===== src/rtl/ram_arb_pkg.sv =====
// ram_arb_pkg: shared widths and types for the two-port RAM arbiter.
package ram_arb_pkg;
  localparam int AW_DEF = 10;
  localparam int DW_DEF = 8;
  typedef logic req_id_t;
  typedef struct packed {
    logic    valid;
    req_id_t id;
    logic    err;
  } rd_ent_t;
endpackage


===== src/rtl/rr_arb2.sv =====
// rr_arb2: 2-way round-robin arbiter; the pointer moves only when a grant is issued.
module rr_arb2 (
  input  logic       clk,
  input  logic       rst_n,
  input  logic [1:0] req,
  output logic [1:0] gnt
);
  logic ptr_q, ptr_d;
  // ptr_q = 1 favours requester 1 on contention
  always_comb begin
    gnt   = !rst_n ? 2'b00 : (&req) ? (ptr_q ? 2'b10 : 2'b01) : req;
    ptr_d = (|gnt) ? gnt[0] : ptr_q;
  end
  always_ff @(posedge clk or negedge rst_n)
    if (!rst_n) ptr_q <= 1'b0;
    else        ptr_q <= ptr_d;
endmodule


===== src/rtl/ram_arbiter.sv =====
// ram_arbiter: shares one registered single-port RAM between two requesters,
// returning read data two cycles after acceptance; word 0 is unimplemented.
module ram_arbiter
  import ram_arb_pkg::*;
#(
  parameter int AW = AW_DEF,
  parameter int DW = DW_DEF
) (
  input  logic          clk,
  input  logic          rst_n,
  input  logic          req0_valid,
  input  logic          req0_wr,
  input  logic [AW-1:0] req0_addr,
  input  logic [DW-1:0] req0_wdata,
  output logic          req0_gnt,
  output logic          req0_rvalid,
  output logic [DW-1:0] req0_rdata,
  output logic          req0_rerr,
  input  logic          req1_valid,
  input  logic          req1_wr,
  input  logic [AW-1:0] req1_addr,
  input  logic [DW-1:0] req1_wdata,
  output logic          req1_gnt,
  output logic          req1_rvalid,
  output logic [DW-1:0] req1_rdata,
  output logic          req1_rerr,
  output logic [AW-1:0] mem_add,
  output logic          mem_wr,
  output logic [DW-1:0] mem_data_in,
  input  logic [DW-1:0] mem_data_out
);
  logic [1:0]    gnt;
  logic          acc;
  req_id_t       sel;
  logic          c_wr;
  logic [AW-1:0] c_addr;
  logic [DW-1:0] c_wdata;
  logic [AW-1:0] mem_add_q, mem_add_d;
  logic          mem_wr_q, mem_wr_d;
  logic [DW-1:0] mem_data_in_q, mem_data_in_d;
  rd_ent_t       s1_q, s1_d, s2_q, s2_d;

  rr_arb2 u_arb (
    .clk   (clk),
    .rst_n (rst_n),
    .req   ({req1_valid, req0_valid}),
    .gnt   (gnt)
  );

  always_comb begin
    acc           = |gnt;
    sel           = gnt[1];
    c_wr          = sel ? req1_wr : req0_wr;
    c_addr        = sel ? req1_addr : req0_addr;
    c_wdata       = sel ? req1_wdata : req0_wdata;
    mem_add_d     = acc ? c_addr : mem_add_q;
    mem_data_in_d = acc ? c_wdata : mem_data_in_q;
    mem_wr_d      = acc & c_wr & (c_addr != '0);
    s1_d.valid    = acc & ~c_wr;
    s1_d.id       = sel;
    s1_d.err      = c_addr == '0;
    s2_d          = s1_q;
  end

  always_ff @(posedge clk or negedge rst_n)
    if (!rst_n) begin
      mem_add_q     <= '0;
      mem_wr_q      <= 1'b0;
      mem_data_in_q <= '0;
      s1_q          <= '0;
      s2_q          <= '0;
    end else begin
      mem_add_q     <= mem_add_d;
      mem_wr_q      <= mem_wr_d;
      mem_data_in_q <= mem_data_in_d;
      s1_q          <= s1_d;
      s2_q          <= s2_d;
    end

  // stage 2 lines up with the RAM's registered read data
  assign req0_gnt    = gnt[0];
  assign req1_gnt    = gnt[1];
  assign req0_rvalid = s2_q.valid & (s2_q.id == 1'b0);
  assign req1_rvalid = s2_q.valid & (s2_q.id == 1'b1);
  assign req0_rerr   = req0_rvalid & s2_q.err;
  assign req1_rerr   = req1_rvalid & s2_q.err;
  assign req0_rdata  = (req0_rvalid & ~s2_q.err) ? mem_data_out : '0;
  assign req1_rdata  = (req1_rvalid & ~s2_q.err) ? mem_data_out : '0;
  assign mem_add     = mem_add_q;
  assign mem_wr      = mem_wr_q;
  assign mem_data_in = mem_data_in_q;
endmodule


===== config.mk =====
export PLATFORM = asap7
export DESIGN_NAME = ram_arbiter
export DESIGN_NICKNAME = d
export VERILOG_FILES = /design/src/rtl/ram_arb_pkg.sv /design/src/rtl/rr_arb2.sv /design/src/rtl/ram_arbiter.sv
export SDC_FILE = /design/constraint.sdc
export NUM_CORES = 1
export LEC_CHECK = 0
export BUFFER_PORTS_ARGS = -buffer_cell BUFx2_ASAP7_75t_R
export CAP_MARGIN = 0
export CORE_MARGIN = 1.5
export CORE_UTILIZATION = 43
export CORNER = BC
export CTS_BUF_LIST = BUFx8_ASAP7_75t_R BUFx16f_ASAP7_75t_R
export DETAILED_ROUTE_END_ITERATION = 6
export PLACE_DENSITY = 0.75
export SYNTH_ARGS = -nofsm -noshare
export SYNTH_HDL_FRONTEND = slang
export SYNTH_SLANG_ARGS = --single-unit

===== constraint.sdc =====
# times in ps, capacitances in fF
create_clock -name clk -period 150 [get_ports clk]
set_clock_uncertainty 5 [all_clocks]
set_input_delay 0 -clock clk [delete_from_list [all_inputs] [get_ports clk]]
set_output_delay 0 -clock clk [all_outputs]
set_load 0.5 [all_outputs]

Word level (Yosys, flattened, before mapping)
Index checks and enable logic that the tools add are counted.

cells by class
  reduce and logical (&&, ||, !) cells = 4
  bitwise operators = 12
  muxes and demuxes = 8
  shift-type cells = 0
  div/mod/pow operators = 0
  equal/unequal tests = 0
  add/subtract/negate cells = 0
  magnitude comparators = 0
  multipliers = 0

operators by type and width
  operator            number
  $mux 8              3
  $logic_not 10->1    1
  $mux 10             1
  $reduce_bool 10->1  1
  $and 1x1->1         9
  $mux 2              3
  $not 1->1           3
  $reduce_and 2->1    1
  $reduce_or 2->1     1
  $mux 1              1

word-level totals
  latch bits = 0
  ROM bits = 0
  register bits after elaboration = 26
  memory bits (writable) = 0
  output and inout bits = 41
  memories kept = 0
  word-level logic and storage cells = 34
  input bits = 50

Depth between registers and ports, before layout
Gate-level depths: netlist (run 1).

  word-level depth = 6
  mapped depth = 5
  mapped depth without buffers = 4

By module
Synthesis (run 1) repeated with hierarchy kept, for this count alone.

second synthesis, totals
  cell total of the unflattened synthesis = 175
  area, all modules = 22.132 sq um

modules (own cells, without submodules)
  module       cells an instance  area an instance (sq um)  seq. area each (sq um)  instances
  ram_arbiter  166                21.097                    9.477                   1
  rr_arb2      9                  1.035                     0.379                   1

Least setup slack after synthesis (run 1)
No wires, ideal clock.

  path type = flip-flop to flip-flop
  from = register u_arb.ptr_q
  to = register mem_wr_q, in the netlist mem_wr
  stages on the path, launching flop included = 6
  setup time = 14.8 ps
  required time = 130.2 ps
  data arrival time = 141.1 ps
  path buffers = 1
  clock period less this slack = 160.9 ps
  slack = -10.9 ps
  cells stage by stage = DFFASRHQNx1 NAND2x2 BUFx4f AND3x1 AO21x1 OA211x2

between the ends
  cells in the longest elaborated chain, start to end = 6
  elaborated cells between the ends (all ways) = 9
  classes of those cells = 5 x mux; 2 x bitwise; 2 x reduce/logical

RTL lines
  element                                            line               RTL
  from (decl)                                        rr_arb2.sv:8       logic ptr_q, ptr_d;
  from (signal assigned)                             rr_arb2.sv:16      else ptr_q <= ptr_d;
  $mux 2 (*) (3 in a row)                            rr_arb2.sv:11      gnt = !rst_n ? 2'b00 : (&req) ? (ptr_q ? 2'b10 : 2'b01) : req;
  $mux 10, or another cell as far along              ram_arbiter.sv:54  c_addr = sel ? req1_addr : req0_addr;
  $reduce_bool 10->1 or $and 1x1->1 (tied branches)  ram_arbiter.sv:58  mem_wr_d = acc & c_wr & (c_addr != '0);
  $and 1x1->1 (*)                                    ram_arbiter.sv:58
  net mem_wr_d                                       ram_arbiter.sv:39  logic mem_wr_q, mem_wr_d;
  to (signal assigned)                               ram_arbiter.sv:74  mem_wr_q <= mem_wr_d;
  to (decl)                                          ram_arbiter.sv:39

Mark *: on every way through the listed nets, which the timed path passes. The rest lies on a longest branch.
A chain may end at the register's enable or synchronous reset.

Worst setup path after layout (run 1)
Same ends and word-level chain as after synthesis.

==> run metrics, run 1 <==
fin. max-slew vios 0; post-synth cell types 21; vias in the first global route 2203; Worst Path Arrival 175 ps; die area 107 um2; total power 753 uW; TritonRoute pass-1 iters 2; worst slew pin tran 78.6 ps; ys flop type DFFASRHQNx1; Final #Nets 391; Max Fclk 6310 MHz; via/cell ratio 5.92; kind of critical path flop to flop; Avg Cell Area, Syn 0.126 um2; max-cap violation count 0; Root Buffer BUFx8; design area 37.3 um2; Via Count 2322; placed insts 351; fin util 0.729; Crit. End Element flop; WL M3 300 um; Detailed Place HPWL 503 um; CORE AREA 51.2 um2; HP Start req0_addr[4]; WL final 672 um; Pleak 21.5 nW; Warnings, synthesis 1; wire length per cell 1.71 um; Hold EP mem_add[4]; post-synthesis sequential area ratio 0.427; Post-synth ARST share 1.00; most frequent cells in the layout BUFx2, AO21x1, INVx1; # port buffers 90; area occupied by multi-input gates 11.7 um2; die height 10.3 um; Setup violations, final 34; unrepaired setup endpoints after global routing yes; crit-path max FO 8; crit path time final 158 ps; filler cell count 301; Yosys reg bits 26; Final Hold Viols 0; outcome finished with violations; DP Worst Slack -7.49 ps; r2r worst-path depth 5; FP Rows 26; Placed Area 32.4 um2; reg2reg start u_arb.ptr_q; setup TNS -119 ps; I/O pin count 91; worst hold path class input port to flop; CTS Buf Count 3; Routability Congestion 0.535; initial cell density of the core 0.451; R2R Path End mem_wr; final worst slack -8.45 ps; Starting DRT DRC Count 65; Reg area 9.86 um2; post-synthesis cell count 183; n_diodes 0; power density cells 20200 nW/um2; pin count of the biggest net entering global routing 24; share of layout cells above drive strength 1 0.532; Die Wd 10.3 um; worst vdd ir 5960 uV; Worst Path Required 167 ps; commonest non-fill, non-tap cell in the layout BUFx2; worst hold path depth 4; CTS Buffer Depth 2; Final Cycle Share 1.06; first-pass GRT wire length 1.07 mm; Worst R2R Setup Slack -8 ps; clk sinks 26; H-tree level count 1; Clk Latency, worst-skew pair 35 ps; P&R area growth vs syn 61.6%; Final ANT Viol Nets 0; CTS clk-pin slew, worst paths 14 ps; WL M4 64 um; Worst Setup Start Kind flop; WL M2 259 um; failing checks setup timing; Cell Area, Synth 23.1 um2; Hold WS 0.0265 ps; DRC errors left 0; fin cells 392; GRT Total Usage 0.0750; Slew headroom 0.754; CTS tree done; global route overflow 0
-- registers in the layout, indices dropped and copies added (netlist names) --
register / cells
s1_q: 3
u_arb.ptr_q: 1
mem_data_in: 8
mem_add: 10
mem_wr: 1
s2_q: 3
-- repair_timing --
item | 4_1_cts | 5_1_grt
setup buffers | 5 | 0
hold buffers | 32 | 0
endpoints found under the hold margin | 49 | 0
gates resized for setup | 29 | 12
pin swaps | 11 | 14
setup endpoints to repair | 33 | 41
-- worst max-delay path by stage --
stage | startpoint | endpoint | slack, ps | cells past startpoint
after floorplan | u_arb.ptr_q | mem_add[1] | -7 | 5
after global routing | u_arb.ptr_q | mem_wr | -11 | 5
after CTS | u_arb.ptr_q | mem_wr | -7 | 5
after global placement | u_arb.ptr_q | mem_add[2] | -6 | 5
after detailed placement | u_arb.ptr_q | mem_data_in[0] | -7 | 5
final | u_arb.ptr_q | mem_wr | -8 | 5
-- per-layer routing --
metal  share of wire  track usage
M2              0.39        0.167
M3              0.45        0.138
M4             0.095       0.0279
M5             0.070       0.0331
M6                 0            0
M7                 0            0
-- cells by family (layout without fill, tap and decap cells) --
group,count (synthesis),after routing,share of synthesized area
other,1,26,0.00190
and+or+nand+nor,58,58,0.227
AOI/OAI and AO/OA,59,59,0.246
DFF,26,26,0.427
buffers and inverters,39,171,0.0973
-- critical path, cell delays in order (launching register included) --
cell and delay (ps):
DFFASRHQNx1 50, NAND2x2 16, BUFx6f 17, AO211x2 20, OA21x2 16, OA211x2 19
-- cell type report --
cell class	instances	share of cell area
flip-flops and latches	26	0.264
tie cells	26	0.0305
multi-input cells	117	0.314
inverters	29	0.0344
clock buffers	4	0.0188
well taps	52	0.0407
repair buffers	138	0.298
-- cell usage after synthesis, types with 2 or more instances --
library cell,number,area share
AND2x2,10,0.038
AND3x1,16,0.061
AO21x1,35,0.13
BUFx2,7,0.022
DFFASRHQNx1,26,0.43
INVx1,29,0.055
NAND2x1,6,0.023
NOR2x1,3,0.011
OA211x2,2,0.010
OA21x2,20,0.088
OR3x1,16,0.061
OR4x1,4,0.018
-- where the power goes --
| part | leakage [nW] | switching (mW) | internal [mW] |
|---|---|---|---|
| clock network | 0.609 | 0.0815 | 0.121 |
| logic | 17.8 | 0.122 | 0.163 |
| registers | 3.06 | 0.0147 | 0.252 |
No activity file was read; power rests on OpenSTA's default activity.
==> run 2, diff against run 1 <==
--- a/config.mk
+++ b/config.mk
@@ -8,11 +8,13 @@
 export BUFFER_PORTS_ARGS = -buffer_cell BUFx2_ASAP7_75t_R
 export CAP_MARGIN = 0
 export CORE_MARGIN = 1.5
-export CORE_UTILIZATION = 43
+export CORE_UTILIZATION = 42
 export CORNER = BC
 export CTS_BUF_LIST = BUFx8_ASAP7_75t_R BUFx16f_ASAP7_75t_R
 export DETAILED_ROUTE_END_ITERATION = 6
-export PLACE_DENSITY = 0.75
+export PLACE_DENSITY = 0.74
 export SYNTH_ARGS = -nofsm -noshare
 export SYNTH_HDL_FRONTEND = slang
+export SYNTH_HIERARCHICAL = 1
+export SYNTH_MINIMUM_KEEP_SIZE = 0
 export SYNTH_SLANG_ARGS = --single-unit
==> run metrics, run 2 <==
CORE AREA 50.8 um2; DP Worst Slack -21.7 ps; Critical Path, Cell by Cell AOI21x1, BUFx3, OR5x1, AO222x2, INVx1; Warnings, synthesis 33; outcome finished with violations; n_diodes 0; most frequent cell after synthesis INVx1; family with the most delay on the worst path flip-flops; GRT Total Usage 0.0842; global route overflow 0; Starting DRT DRC Count 23; max FFs per register 10; WL M3 342 um; Pleak 25.4 nW; failing checks hold timing, setup timing; Yosys reg bits 26; fin. max-slew vios 0; first-pass GRT wire length 1.11 mm; wire length per cell 1.67 um; # port buffers 90; crit path time final 167 ps; Die Wd 10.3 um; pin count of the biggest net entering global routing 28; Synth area leaders DFFASRHQNx1, AND2x2, OR3x1; post-synth cell types 20; Clk Latency, worst-skew pair 35 ps; Slowest cell on crit path DFFASRHQNx1; most frequent cells in the layout BUFx2, INVx1, BUFx3; Cell Area, Synth 22.1 um2; initial cell density of the core 0.436; ys flop type DFFASRHQNx1; filler cell count 245; WL M4 99 um; worst vdd ir 5850 uV; Worst Setup Start Kind flop; worst hold path class input port to flop; TritonRoute pass-1 iters 2; fin util 0.815; Setup violations, final 38; Crit. End Element flop; Routability Congestion 0.541; H-tree level count 1; Worst Path Required 168 ps; via/cell ratio 5.80; Detailed Place HPWL 502 um; vias in the first global route 2422; leading area contributor after synthesis DFFASRHQNx1; WL M2 234 um; die area 105 um2; I/O pin count 91; Post-synth ARST share 1.00; Avg Cell Area, Syn 0.126 um2; FP Rows 26; P&R area growth vs syn 87.0%; Hold WS -0.00247 ps; CTS Buf Count 3; max-cap violation count 0; post-synthesis cell count 175; DRC errors left 0; die height 10.3 um; Final #Nets 436; Max Fclk 5990 MHz; Worst Path Arrival 185 ps; top cells by count, synth INVx1, DFFASRHQNx1, AND2x2, OR3x1; Via Count 2533; share of the synthesized area in the top cell type 0.445; CTS clk-pin slew, worst paths 16 ps; Buf/Inv on CP 2; Final Hold Viols 1; Slew headroom 0.808; WL final 730 um; clk sinks 26; commonest non-fill, non-tap cell in the layout BUFx2; power density cells 21200 nW/um2; worst slew pin tran 61.4 ps; crit-path max FO 5; CTS tree done; unrepaired setup endpoints after global routing yes; largest stage delay on the critical path 47 ps; Final Cycle Share 1.11; post-synthesis sequential area ratio 0.445; CTS Buffer Depth 2; Root Buffer BUFx8; share of layout cells above drive strength 1 0.655; final worst slack -17.0 ps; kind of critical path flop to flop; Final ANT Viol Nets 0
## run 2: changes by cell type in the layout (fill, tap and decap cells not counted), moves of 3 or more
cell	before	now
AND2x2	0	4
AND2x4	11	22
AND3x1	15	10
AO21x1	35	4
BUFx2	102	152
BUFx4f	0	3
NAND2x1	6	3
NOR2x1	2	11
NOR2x2	1	7
OA21x2	20	17
OR3x1	16	20
OR4x1	4	0
OR5x1	0	4
## run 2: worst min-delay path: stages
cell and delay [ps]:
BUFx2 11, AND2x4 13, OR3x1 19, OA21x2 12
## run 2: cell type report
cell class | count | area, um2 | share of cell area
tie | 26 | 1.14 | 0.0275
multi-input combinational | 109 | 11.9 | 0.288
clock buffer | 3 | 0.525 | 0.0127
timing repair buffer | 190 | 15.0 | 0.361
sequential | 26 | 9.86 | 0.238
tap | 52 | 1.52 | 0.0366
clock inverter | 1 | 0.0729 | 0.00176
inverter | 30 | 1.39 | 0.0335
## run 2: stage by stage
step / power [mW] / cell area (um2) / TNS, ps / instances / hold WS, ps
floorplan: 0.515 / 24.8 / -352 / 199 / -21.9
finish: 0.877 / 41.4 / -439 / 437 / -0.00247
detailed placement: 0.625 / 32.8 / -359 / 346 / 3.61
CTS: 0.865 / 40.5 / -343 / 433 / 0.656
global route: 0.904 / 41.4 / -558 / 437 / 0.0573
global placement: 0.622 / 32.8 / -327 / 346 / 3.54
## run 2: path summary, 6_finish.rpt
check                              start        endpoint  slack, ps  depth (start not counted)
max                          u_arb/ptr_q         s1_q[0]        -17                          5
min                        req0_wdata[4]  mem_data_in[4]     -0.002                          4
max reg2reg                  u_arb/ptr_q         s1_q[0]        -17                          5
min reg2reg                      s1_q[2]         s2_q[2]         26                          1
max in group asynchronous          rst_n  mem_data_in[5]        118                          4
min in group asynchronous          rst_n         s2_q[2]          4                          4
## run 2: logic make-up after synthesis
logic type / share of synthesized area
other cells: 0.00395
flops: 0.445
simple gates: 0.328
compound gates: 0.128
buf+inv: 0.0942
## run 2: metal layers
metal	global-route usage	vias to the layer above	share of wire
M1	-	954	-
M2	0.168	1308	0.32
M3	0.169	226	0.47
M4	0.0360	45	0.14
M5	0.0389	0	0.073
M6	0	0	0
M7	0	-	0
## run 2: report_power, final
part           switching [mW]  internal [mW]
registers              0.0404          0.275
clock network          0.0864         0.0947
logic                   0.143          0.238
## run 2: what timing repair did
action	4_1_cts	5_1_grt
setup buffers	4	3
gates cloned	0	1
endpoints found under the setup margin	39	40
pin swaps	7	10
hold endpoints to repair	48	0
hold buffers	79	0
gates resized for setup	27	15
